## config.mk

```make
export PLATFORM = asap7
export DESIGN_NAME = pipe_alu
export DESIGN_NICKNAME = d
export VERILOG_FILES = /design/src/rtl/pipe_alu.sv
export SDC_FILE = /design/constraint.sdc
export NUM_CORES = 1
export LEC_CHECK = 0
export ABC_AREA = 1
export BUFFER_PORTS_ARGS = -buffer_cell BUFx2_ASAP7_75t_R
export CAP_MARGIN = 30
export CORE_MARGIN = 1
export CORE_UTILIZATION = 67
export CORNER = BC
export DETAILED_ROUTE_END_ITERATION = 6
export PLACE_DENSITY_LB_ADDON = 0.1
export SYNTH_ARGS = -nofsm -noshare
export SYNTH_HDL_FRONTEND = slang
export SYNTH_SLANG_ARGS = --single-unit
```

## constraint.sdc

```tcl
# times in ps, capacitances in fF
create_clock -name clk -period 860 [get_ports clk]
set_clock_uncertainty 15 [all_clocks]
set_input_delay 86 -clock clk [delete_from_list [all_inputs] [get_ports clk]]
set_output_delay 86 -clock clk [all_outputs]
set_load 1 [all_outputs]
```

## src/rtl/pipe_alu.sv

```systemverilog
// Two-stage valid/ready ALU: operand register, then result/flag register.
// Sticky NZVC flags update when a flag-setting result is consumed.
module pipe_alu #(
  parameter int WIDTH     = 64,
  parameter int FLAG_HOLD = 1
) (
  input  logic             clk,
  input  logic             rst_n,
  input  logic             in_valid,
  output logic             in_ready,
  input  logic [WIDTH-1:0] A,
  input  logic [WIDTH-1:0] B,
  input  logic [2:0]       ctrl,
  input  logic             set_flags,
  output logic             out_valid,
  input  logic             out_ready,
  output logic [WIDTH-1:0] aluOut,
  output logic             negative,
  output logic             zero,
  output logic             overflow,
  output logic             carryOut,
  output logic [3:0]       nzcv
);

  localparam int SW = $clog2(WIDTH);

  logic             s1_v;
  logic [WIDTH-1:0] s1_a;
  logic [WIDTH-1:0] s1_b;
  logic [2:0]       s1_ctrl;
  logic             s1_sf;
  logic             s2_sf;
  logic             s2_load;
  logic             consume;

  logic [WIDTH-1:0] bop;
  logic             cin;
  logic [WIDTH:0]   sum;
  logic             msb_cin;
  logic             arith;
  logic [WIDTH-1:0] res;
  logic             res_v;
  logic             res_c;

  assign s2_load  = !out_valid || out_ready;
  assign in_ready = !s1_v || s2_load;
  assign consume  = out_valid && out_ready;

  always_ff @(posedge clk or negedge rst_n) begin
    if (!rst_n) begin
      s1_v    <= 1'b0;
      s1_a    <= '0;
      s1_b    <= '0;
      s1_ctrl <= 3'b000;
      s1_sf   <= 1'b0;
    end else if (in_ready) begin
      s1_v <= in_valid;
      if (in_valid) begin
        s1_a    <= A;
        s1_b    <= B;
        s1_ctrl <= ctrl;
        s1_sf   <= set_flags;
      end
    end
  end

  // ctrl[0] selects subtract: invert B and use it as carry-in
  assign cin = s1_ctrl[0];
  assign bop = cin ? ~s1_b : s1_b;
  assign sum = {1'b0, s1_a} + {1'b0, bop}
             + {{WIDTH{1'b0}}, cin};
  assign msb_cin = sum[WIDTH-1] ^ s1_a[WIDTH-1]
                 ^ bop[WIDTH-1];
  assign arith = (s1_ctrl[2:1] == 2'b01);

  always_comb begin
    res = '0;
    unique case (s1_ctrl)
      3'b000: res = s1_b;
      3'b001: res = s1_a;
      3'b010: res = sum[WIDTH-1:0];
      3'b011: res = sum[WIDTH-1:0];
      3'b100: res = s1_a & s1_b;
      3'b101: res = s1_a | s1_b;
      3'b110: res = s1_a ^ s1_b;
      3'b111: res = s1_a << s1_b[SW-1:0];
      default: res = '0;
    endcase
  end

  assign res_c = arith & sum[WIDTH];
  assign res_v = arith & (msb_cin ^ sum[WIDTH]);

  always_ff @(posedge clk or negedge rst_n) begin
    if (!rst_n) begin
      out_valid <= 1'b0;
      aluOut    <= '0;
      negative  <= 1'b0;
      zero      <= 1'b0;
      overflow  <= 1'b0;
      carryOut  <= 1'b0;
      s2_sf     <= 1'b0;
    end else if (s2_load) begin
      out_valid <= s1_v;
      if (s1_v) begin
        aluOut   <= res;
        negative <= res[WIDTH-1];
        zero     <= (res == '0);
        overflow <= res_v;
        carryOut <= res_c;
        s2_sf    <= s1_sf;
      end
    end
  end

  always_ff @(posedge clk or negedge rst_n) begin
    if (!rst_n) begin
      nzcv <= 4'b0000;
    end else if ((FLAG_HOLD != 0) && consume && s2_sf) begin
      nzcv <= {negative, zero, overflow, carryOut};
    end
  end

endmodule

```

==> results of run 1 <==
## metal layers
layer | GRT usage [%] | routed length (um) | vias up
M6 | 0 | 26 | 4
M7 | 0 | 0 | -
M5 | 3.33 | 309 | 22
M1 | - | - | 11500
M2 | 42.7 | 3310 | 16800
M3 | 37.1 | 5060 | 2992
M4 | 9.82 | 2130 | 322
## Yosys cell counts
master	count	area [um2]
AND3x1	172	15.0
OA22x2	2	0.292
NOR2x2	38	5.54
NAND2x1	397	34.7
BUFx12f	8	2.10
BUFx2	168	12.2
XNOR2x2	6	0.962
AO221x1	22	3.21
INVx1	401	17.5
AND2x4	1	0.146
AOI221x1	2	0.408
AO21x1	408	35.7
AND4x1	3	0.306
BUFx5	1	0.117
XOR2x1	42	7.35
NOR3x1	12	1.92
INVx2	22	1.28
OAI21x1	313	36.5
XOR2x2	106	17.0
OR2x2	12	1.05
NOR2x1	350	30.6
BUFx3	3	0.262
OAI22x1	3	0.437
OA211x2	51	5.95
OA21x2	42	4.29
AND2x2	196	17.1
AOI22x1	17	2.48
DFFASRHQNx1	206	78.1
OR4x1	8	0.816
NAND3x1	17	2.73
AO22x1	32	4.20
AO32x1	4	0.467
AOI21x1	288	33.6
TIEHIx1	1	0.0437
OR3x1	4	0.350
BUFx4	2	0.204
AOI211x1	11	1.92
FAx1	1	0.204
NAND2x2	20	2.92
## sequential cells by signal, indices dropped and copies added, names as in the netlist, 3 cells and up
register  count
aluOut       64
s1_b         64
s1_a         64
s1_ctrl       3
nzcv          4
## layout make-up
class                      instances  area share, %
multi-input combinational       2580           66.5
timing repair buffer             240           4.84
tie                              206           2.23
clock buffer                      16           1.00
inverter                         423           4.68
sequential                       206           19.3
clock inverter                     4         0.0867
tap                              174           1.26
## per-stage QoR
step,setup WS [ps],instance area (um2),utilization [%],cells,hold slack [ps]
after floorplan,480,389,-,3597,21.0
after global placement,369,397,71.2,3823,21.6
after detailed placement,371,398,71.3,3826,22.3
after CTS,363,403,72.1,3846,15.6
after global routing,327,404,72.3,3849,14.3
final,341,404,72.3,3849,16.2
## worst max-delay path by stage
stage	from	to	slack [ps]
after floorplan	s1_ctrl[0]$_DFFE_PN0P_	zero$_DFFE_PN0P_	480
after global placement	s1_ctrl[0]$_DFFE_PN0P_	zero$_DFFE_PN0P_	369
after detailed placement	s1_b[0]$_DFFE_PN0P_	zero$_DFFE_PN0P_	371
after CTS	s1_b[0]$_DFFE_PN0P_	zero$_DFFE_PN0P_	363
after global routing	s1_ctrl[0]$_DFFE_PN0P_	zero$_DFFE_PN0P_	327
final	s1_ctrl[0]$_DFFE_PN0P_	zero$_DFFE_PN0P_	341
## kinds of logic after synthesis
family,after synthesis,share of synthesized area [%]
buffers and inverters,605,8.88
other,1,0.0115
DFF,206,20.5
AOI/OAI and AO/OA,1195,34.0
adders and majority gates,1,0.0537
and+or+nand+nor,1230,29.8
xor gates and xnor gates,154,6.66
## power groups by stage
stage	Clock [mW]	Combinational (mW)	Sequential, mW
6_report	0.266	1.92	0.474
5_1_grt	0.277	1.97	0.478
4_1_cts	0.266	1.89	0.474
3_5_place_dp	0	1.88	0.481
3_3_place_gp	0	1.86	0.479
2_1_floorplan	0	1.60	0.465
## worst register-to-register path, stage delays in order, from the launching register on
cell         delay (ps)
DFFASRHQNx1          46
BUFx6f               47
NOR2x2               66
NAND2x2              75
INVx2                91
OAI22x1              24
NAND3x1              11
NOR2x1               15
NAND2x1              11
NOR2x1               10
NAND2x1               9
NOR2x1               10
NAND2x1               8
NOR2x1                9
NAND2x1               9
NOR3x1               10
NAND2x1              10
NOR3x1               11
NAND2x1               9
OAI21x1              10
==> metrics.md, run 1 <==
| Metric | Value |
|---|---|
| Status | `complete, no violations` |
| R2r startpoint | `s1_ctrl[0]$_DFFE_PN0P_` |
| # resized after CTS | `0` |
| CTS Root Cell | `BUFx8` |
| Sw Ratio | `52.4%` |
| Setup TNS | `0 ps` |
| Setup slack, reg-to-reg | `341 ps` |
| Final period utilization | `60.4%` |
| Internal power | `1.27 mW` |
| Hold Fails Final Rpt | `0` |
| Type of the worst setup path | `register to register` |
| Layout area overhead | `6.16%` |
| Clock Power Share | `10.0%` |
| Unique masters post-synth | `39` |
| Reg2reg end | `zero$_DFFE_PN0P_` |
| Synth Instances | `3392` |
| Port Buf Inserts | `209` |
| Starting DRC count in detailed routing | `794` |
| # DRC | `0` |
| Total GRT Usage | `19.0%` |
| Max rail drop VDD | `2.06 mV` |
| R2R cell count | `19` |
| Storage element area | `78.1 um2` |
| Switching Power | `1.40 mW` |
| WHS Path Cells | `2` |
| Hold_sp | `set_flags` |
| PwrDens | `6600 nW/um2` |
| Finish-stage setup viols | `0` |
| Drt wl/cell | `2.81 um` |
| Max FO, Critical Path | `69` |
| Post-CTS setup buffer count | `0` |
| Syn avg cell area | `0.112 um2` |
| GP Congestion | `0.715` |
| Die Span Y | `25.8 um` |
| Hold Path Class | `primary input to register` |
| Fmax | `1930 MHz` |
| Via count | `31600` |
| Slew @ Worst Pin | `257 ps` |
| Most frequent cells in the layout | `AO21x1, INVx1, NAND2x1, NOR2x1, OAI21x1` |
| Crit path depth | `19` |
| Vias in the first global route | `27500` |
| Num ports | `210` |
| Die X | `25.8 um` |
| Critical Path RT | `895 ps` |
| Clk sinks | `206` |
| # hold bufs at CTS | `0` |
| Die ar. | `667 um2` |
| Clk Latency, worst-skew pair | `68 ps` |
| Pins Over Slew Limit | `0` |
| Crit path cell chain | `BUFx6f > NOR2x2 > NAND2x2 > INVx2 > OAI22x1 > NAND3x1 > NOR2x1 > NAND2x1 > NOR2x1 > NAND2x1 > NOR2x1 > NAND2x1 > NOR2x1 > NAND2x1 > NOR3x1 > NAND2x1 > NOR3x1 > NAND2x1 > OAI21x1` |
| Core area | `558 um2` |
| Syn. warnings | `1` |
| CP most frequent cell | `NAND2x1` |
| Crit path capture type | `register` |
| WP data arrival | `554 ps` |
| Max-cap violations | `0` |
| Crit-path leading delay family | `simple AND/OR/NAND/NOR gates` |
| Drt first pass iters | `5` |
| Detailed Place HPWL | `8920 um` |
| Max transition margin | `19.6%` |
| Clock Path Buffers | `3` |
| Total grt overflow | `0` |
| Min Tclk post-route | `519 ps` |
| Fillers | `3152` |
| Largest net degree at the start of global routing | `106` |
| Initial Utilization | `68.1%` |
| RSZ-0062 raised after global routing | `false` |
| Post-route antenna net violation count | `0` |
| Static Leak | `227 nW` |
| Multi-input logic area | `269 um2` |
| N_diodes | `0` |
| DR vias/cell | `8.20` |
| Bufs and invs on worst path | `2` |
| CP max stage delay | `69 ps` |
| Combinational fraction of design power | `72.2%` |
| Core Rows | `87` |
| Startpoint Class | `register` |
| First-pass GRT wire length | `15700 um` |
| Mapped cell area | `380 um2` |
| Clock slew at reported path FFs | `16 ps` |
| Total Power | `2.67 mW` |
| Most common cell after layout, fill and taps aside | `AO21x1` |
| CTS H-tree depth | `1` |
| CTS tree | `done` |
| Hold endpoint | `s1_sf$_DFFE_PN0P_` |
| WL final | `10800 um` |
| Seq pwr share | `17.8%` |
| Synthesis-stage register bit count | `206` |
| Share of layout cells above drive strength 1 | `20.8%` |
| Seq/Total Area, Yosys | `20.5%` |
| Slowest CP cell | `NAND2x2` |
| # nets final | `3807` |
| TritonCTS Buffers | `13` |
No activity file was read; power rests on OpenSTA's default activity.
==> run 2: changes to the inputs <==
--- a/config.mk
+++ b/config.mk
@@ -9,7 +9,7 @@
 export BUFFER_PORTS_ARGS = -buffer_cell BUFx2_ASAP7_75t_R
 export CAP_MARGIN = 30
 export CORE_MARGIN = 1
-export CORE_UTILIZATION = 67
+export CORE_UTILIZATION = 63
 export CORNER = BC
 export DETAILED_ROUTE_END_ITERATION = 6
 export PLACE_DENSITY_LB_ADDON = 0.1
==> constraint.sdc (replaced) <==
# times in ps, capacitances in fF
create_clock -name clk -period 530 [get_ports clk]
set_clock_uncertainty 15 [all_clocks]
set_input_delay 53 -clock clk [delete_from_list [all_inputs] [get_ports clk]]
set_output_delay 53 -clock clk [all_outputs]
set_load 1 [all_outputs]
==> metrics.md, run 2 (synthesis results as in run 1) <==
| Metric | Value |
|---|---|
| Status | `complete, no violations` |
| Crit path capture type | `register` |
| Fillers | `3348` |
| DR vias/cell | `7.97` |
| Type of the worst setup path | `register to register` |
| Max transition margin | `28.1%` |
| Critical Path RT | `564 ps` |
| Max rail drop VDD | `3.45 mV` |
| Min Tclk post-route | `440 ps` |
| WL final | `11000 um` |
| Max FO, Critical Path | `16` |
| Num ports | `210` |
| Port Buf Inserts | `209` |
| Setup slack, reg-to-reg | `90 ps` |
| Fmax | `2270 MHz` |
| PwrDens | `10500 nW/um2` |
| Post-route antenna net violation count | `0` |
| Core area | `596 um2` |
| First-pass GRT wire length | `16200 um` |
| Die Span Y | `26.6 um` |
| Die ar. | `706 um2` |
| Regs by FF count | `aluOut: 64 flops, s1_a: 64 flops, s1_b: 64 flops` |
| Drt wl/cell | `2.74 um` |
| CTS tree | `done` |
| Max-cap violations | `0` |
| Clock slew at reported path FFs | `16 ps` |
| Pins Over Slew Limit | `0` |
| # hold bufs at CTS | `139` |
| Initial Utilization | `63.8%` |
| CTS Root Cell | `BUFx8` |
| Via count | `32000` |
| Layout area overhead | `9.32%` |
| WP data arrival | `474 ps` |
| Largest net degree at the start of global routing | `93` |
| Final period utilization | `83.0%` |
| Clock Path Buffers | `3` |
| Drt first pass iters | `4` |
| Most frequent cells in the layout | `AO21x1, INVx1, NAND2x1, NOR2x1, BUFx2` |
| Finish-stage setup viols | `0` |
| Core Rows | `90` |
| Setup TNS | `0 ps` |
| Starting DRC count in detailed routing | `792` |
| Vias in the first global route | `28500` |
| Slew @ Worst Pin | `230 ps` |
| Detailed Place HPWL | `9160 um` |
| RSZ-0062 raised after global routing | `false` |
| TritonCTS Buffers | `13` |
| Final instance area | `416 um2` |
| WHS Path Cells | `4` |
| GP Congestion | `0.723` |
| Clk Latency, worst-skew pair | `66 ps` |
| CTS H-tree depth | `1` |
| Hold Fails Final Rpt | `0` |
| # DRC | `0` |
| Die X | `26.6 um` |
| Total grt overflow | `0` |
| # nets final | `3967` |
| Post-CTS setup buffer count | `0` |
| N_diodes | `0` |
| Hold Path Class | `primary input to register` |
| Final core utilization | `69.8%` |
| Share of layout cells above drive strength 1 | `24.1%` |
| Startpoint Class | `register` |
| # resized after CTS | `0` |
| Most common cell after layout, fill and taps aside | `AO21x1` |
| Clk sinks | `206` |
| Static Leak | `235 nW` |
| Dpl cell area | `400 um2` |
| Total GRT Usage | `18.5%` |
| R2R cell count | `17` |
## run 2: path summary, 6_finish.rpt
| check | endpoint | from |
|---|---|---|
| min in group asynchronous | nzcv[2]$_DFFE_PN0P_ | rst_n |
| worst max-delay path | zero$_DFFE_PN0P_ | s1_ctrl[0]$_DFFE_PN0P_ |
| worst min-delay path | s1_b[27]$_DFFE_PN0P_ | B[27] |
| max in group asynchronous | s1_a[8]$_DFFE_PN0P_ | rst_n |
| worst min register to register | out_valid$_DFFE_PN0P_ | s1_v$_DFFE_PN0P_ |
| worst max register to register | zero$_DFFE_PN0P_ | s1_ctrl[0]$_DFFE_PN0P_ |
## run 2: stage by stage
| step | power [mW] | hold WS [ps] | std cells | worst slack, ps |
|---|---|---|---|---|
| floorplan | 3.35 | 21.0 | 3597 | 150 |
| global route | 4.48 | 2.94 | 4016 | 71.5 |
| detailed placement | 3.83 | 22.1 | 3855 | 103 |
| finish | 4.36 | 4.12 | 4016 | 90.1 |
| CTS | 4.31 | 0.000840 | 4015 | 95.9 |
| global placement | 3.81 | 21.9 | 3854 | 109 |
## run 2: report_power, final
part	total, mW	internal [mW]	switching (mW)
clock	0.461	0.244	0.216
combinational	3.13	1.19	1.94
sequential	0.769	0.658	0.111
total	4.36	2.09	2.27
## run 2: area by class of cell
type / instances / area (um2) / share of cell area [%]
multi-input cells: 2580 / 269 / 64.6
flip-flops and latches: 206 / 78.1 / 18.8
repair buffers: 400 / 31.0 / 7.46
inverters: 423 / 18.9 / 4.54
tie cells: 206 / 9.01 / 2.17
well taps: 180 / 5.25 / 1.26
clock buffers: 18 / 4.58 / 1.10
clock inverters: 3 / 0.292 / 0.0702
## run 2: layer usage
metal  global-route usage (%)  vias up  wire length (um)
M7                     0.0873        -                 6
M6                          0        4                 8
M5                       3.72       18               354
M4                       8.85      300              2010
M3                       36.2     2768              5130
M2                       41.9    17100              3510
M1                          -    11800                 -
## run 2: critical path, cell delays in order, from the launching register on
cell         delay [ps]
DFFASRHQNx1          78
BUFx3                41
XOR2x2               40
XOR2x2               29
NAND2x1              18
NOR2x1               18
NAND2x1              15
NOR2x1               12
OR2x2                23
AOI21x1              21
OAI21x1              11
XOR2x2               26
OAI21x1              10
NOR2x1               12
NAND2x1               8
NOR2x1               11
NAND2x1               9
OAI21x1              10
==> run 3: changes to the inputs <==
==> constraint.sdc (replaced) <==
# times in ps, capacitances in fF
create_clock -name clk -period 440 [get_ports clk]
set_clock_uncertainty 15 [all_clocks]
set_input_delay 44 -clock clk [delete_from_list [all_inputs] [get_ports clk]]
set_output_delay 44 -clock clk [all_outputs]
set_load 1 [all_outputs]
==> metrics.md, run 3 (synthesis results as in run 1) <==
| Metric | Value |
|---|---|
| GP Congestion | `0.718` |
| Max FO, Critical Path | `24` |
| Min Tclk post-route | `432 ps` |
| Post-route antenna net violation count | `0` |
| DP Cell Count | `3865` |
| Routed wl M4 | `2140 um` |
| WHS Path Cells | `4` |
| Fmax | `2320 MHz` |
| Die X | `26.6 um` |
| Clk Latency, worst-skew pair | `66 ps` |
| Final instance area | `428 um2` |
| Total grt overflow | `0` |
| Static Leak | `244 nW` |
| Startpoint Class | `register` |
| Drt wl/cell | `2.71 um` |
| Die ar. | `706 um2` |
| Hold_sp | `A[58]` |
| DR vias/cell | `7.95` |
| Core area | `596 um2` |
| Max-cap violations | `0` |
| Port Buf Inserts | `209` |
| Largest net degree at the start of global routing | `93` |
| Setup slack, reg-to-reg | `8 ps` |
| Status | `complete, no violations` |
| Starting DRC count in detailed routing | `797` |
| R2R cell count | `20` |
| Fillers | `3208` |
| Critical Path RT | `483 ps` |
| Most common cell after layout, fill and taps aside | `BUFx2` |
| Final period utilization | `98.1%` |
| Final core utilization | `71.9%` |
| Initial Utilization | `63.8%` |
| Crit path capture type | `register` |
| Clock slew at reported path FFs | `15 ps` |
| Switching Power | `2.75 mW` |
| Max transition margin | `30.5%` |
| Detailed Place HPWL | `9270 um` |
| Seq pwr share | `17.5%` |
| Hold_ws | `3.43 ps` |
| CTS Root Cell | `BUFx8` |
| Sw Ratio | `52.0%` |
| Clk sinks | `206` |
| Via count | `33100` |
| Finish-stage setup viols | `0` |
| Drt first pass iters | `4` |
| Dpl cell area | `402 um2` |
| # DRC | `0` |
| PwrDens | `12400 nW/um2` |
| TritonCTS Buffers | `13` |
| Core Rows | `90` |
| Type of the worst setup path | `register to register` |
| Most frequent cells in the layout | `BUFx2, AO21x1, INVx1, NAND2x1, NOR2x1` |
| # nets final | `4119` |
| Vias in the first global route | `29100` |
| Max rail drop VDD | `4.06 mV` |
| Regs by FF count | `aluOut: 64 flops, s1_a: 64 flops, s1_b: 64 flops` |
| Setup TNS | `0 ps` |
| Reg2reg end | `zero$_DFFE_PN0P_` |
| Hold Fails Final Rpt | `0` |
| First-pass GRT wire length | `16500 um` |
| CTS tree | `done` |
| WP data arrival | `474 ps` |
| Internal power | `2.54 mW` |
| Total GRT Usage | `18.8%` |
| Share of layout cells above drive strength 1 | `27.2%` |
| Slew @ Worst Pin | `223 ps` |
| Fin cells | `4166` |
| CTS H-tree depth | `1` |
| RSZ-0062 raised after global routing | `false` |
| Num ports | `210` |
| Layout area overhead | `12.7%` |
| R2r startpoint | `s1_ctrl[0]$_DFFE_PN0P_` |
| Hold Path Class | `primary input to register` |
| Hold endpoint | `s1_a[58]$_DFFE_PN0P_` |
| Clock Power Share | `10.0%` |
| Routed M2 length | `3490 um` |
| Top Metal Used | `M6` |
| WL final | `11300 um` |
| Combinational fraction of design power | `72.5%` |
| Clock Path Buffers | `3` |
| Pins Over Slew Limit | `0` |
| N_diodes | `0` |
| Die Span Y | `26.6 um` |
| M3 wire length | `5300 um` |
-- run 3: final cells by class --
class / count / area [um2] / share of cell area, %
Multi-Input combinational cell: 2580 / 269 / 62.8
Sequential cell: 206 / 78.1 / 18.2
Timing Repair Buffer: 552 / 43.7 / 10.2
Inverter: 423 / 18.9 / 4.41
Tie cell: 206 / 9.01 / 2.10
Tap cell: 180 / 5.25 / 1.23
Clock buffer: 15 / 4.14 / 0.967
Clock inverter: 4 / 0.335 / 0.0783
-- run 3: how the worst max path moves through the flow --
| stage | cells past startpoint | to | start |
|---|---|---|---|
| floorplan | 22 | zero$_DFFE_PN0P_ | s1_ctrl[0]$_DFFE_PN0P_ |
| global placement | 18 | zero$_DFFE_PN0P_ | s1_ctrl[0]$_DFFE_PN0P_ |
| detailed placement | 18 | zero$_DFFE_PN0P_ | s1_ctrl[0]$_DFFE_PN0P_ |
| CTS | 18 | zero$_DFFE_PN0P_ | s1_ctrl[0]$_DFFE_PN0P_ |
| global route | 20 | zero$_DFFE_PN0P_ | s1_ctrl[0]$_DFFE_PN0P_ |
| finish | 20 | zero$_DFFE_PN0P_ | s1_ctrl[0]$_DFFE_PN0P_ |
-- run 3: critical path: stages, from the launching register on --
cell and delay [ps]:
DFFASRHQNx1 55, BUFx3 22, BUFx10 21, XOR2x2 32, INVx2 9, FAx1 21
NAND3x1 30, NOR2x1 22, NAND2x1 15, NAND2x1 13, NAND2x1 17, NAND2x1 10
AOI21x1 17, OAI21x1 16, AND2x2 21, OAI21x1 11, NOR2x1 12, NAND2x1 13
NOR2x1 12, NAND2x1 12, OAI21x1 7
-- run 3: power groups by stage --
stage,combinational [mW],sequential (mW),clock [mW]
after floorplan,3.13,0.909,0
after global placement,3.65,0.936,0
after detailed placement,3.69,0.938,0
after CTS,3.74,0.925,0.529
after global routing,3.95,0.934,0.550
final,3.84,0.928,0.530
-- run 3: metrics by stage --
step,setup slack [ps],power [mW]
after floorplan,60.2,4.04
after global placement,7.93,4.59
after detailed placement,1.98,4.63
after CTS,3.20,5.20
after global routing,1.94,5.43
final,8.24,5.29
-- run 3: metal layers --
metal | GRT usage, % | up-vias
M7 | 0 | -
M6 | 0 | 0
M5 | 3.23 | 18
M4 | 8.37 | 272
M3 | 37.2 | 3083
M2 | 43.4 | 17700
M1 | - | 12100
-- run 3: repair_timing --
action	4_1_cts	5_1_grt
endpoints found under the setup margin	1	2
pin swaps	1	18
setup buffers	1	12
hold endpoints to repair	179	1
hold buffers	267	1
gates cloned	0	1
resized for setup	0	10
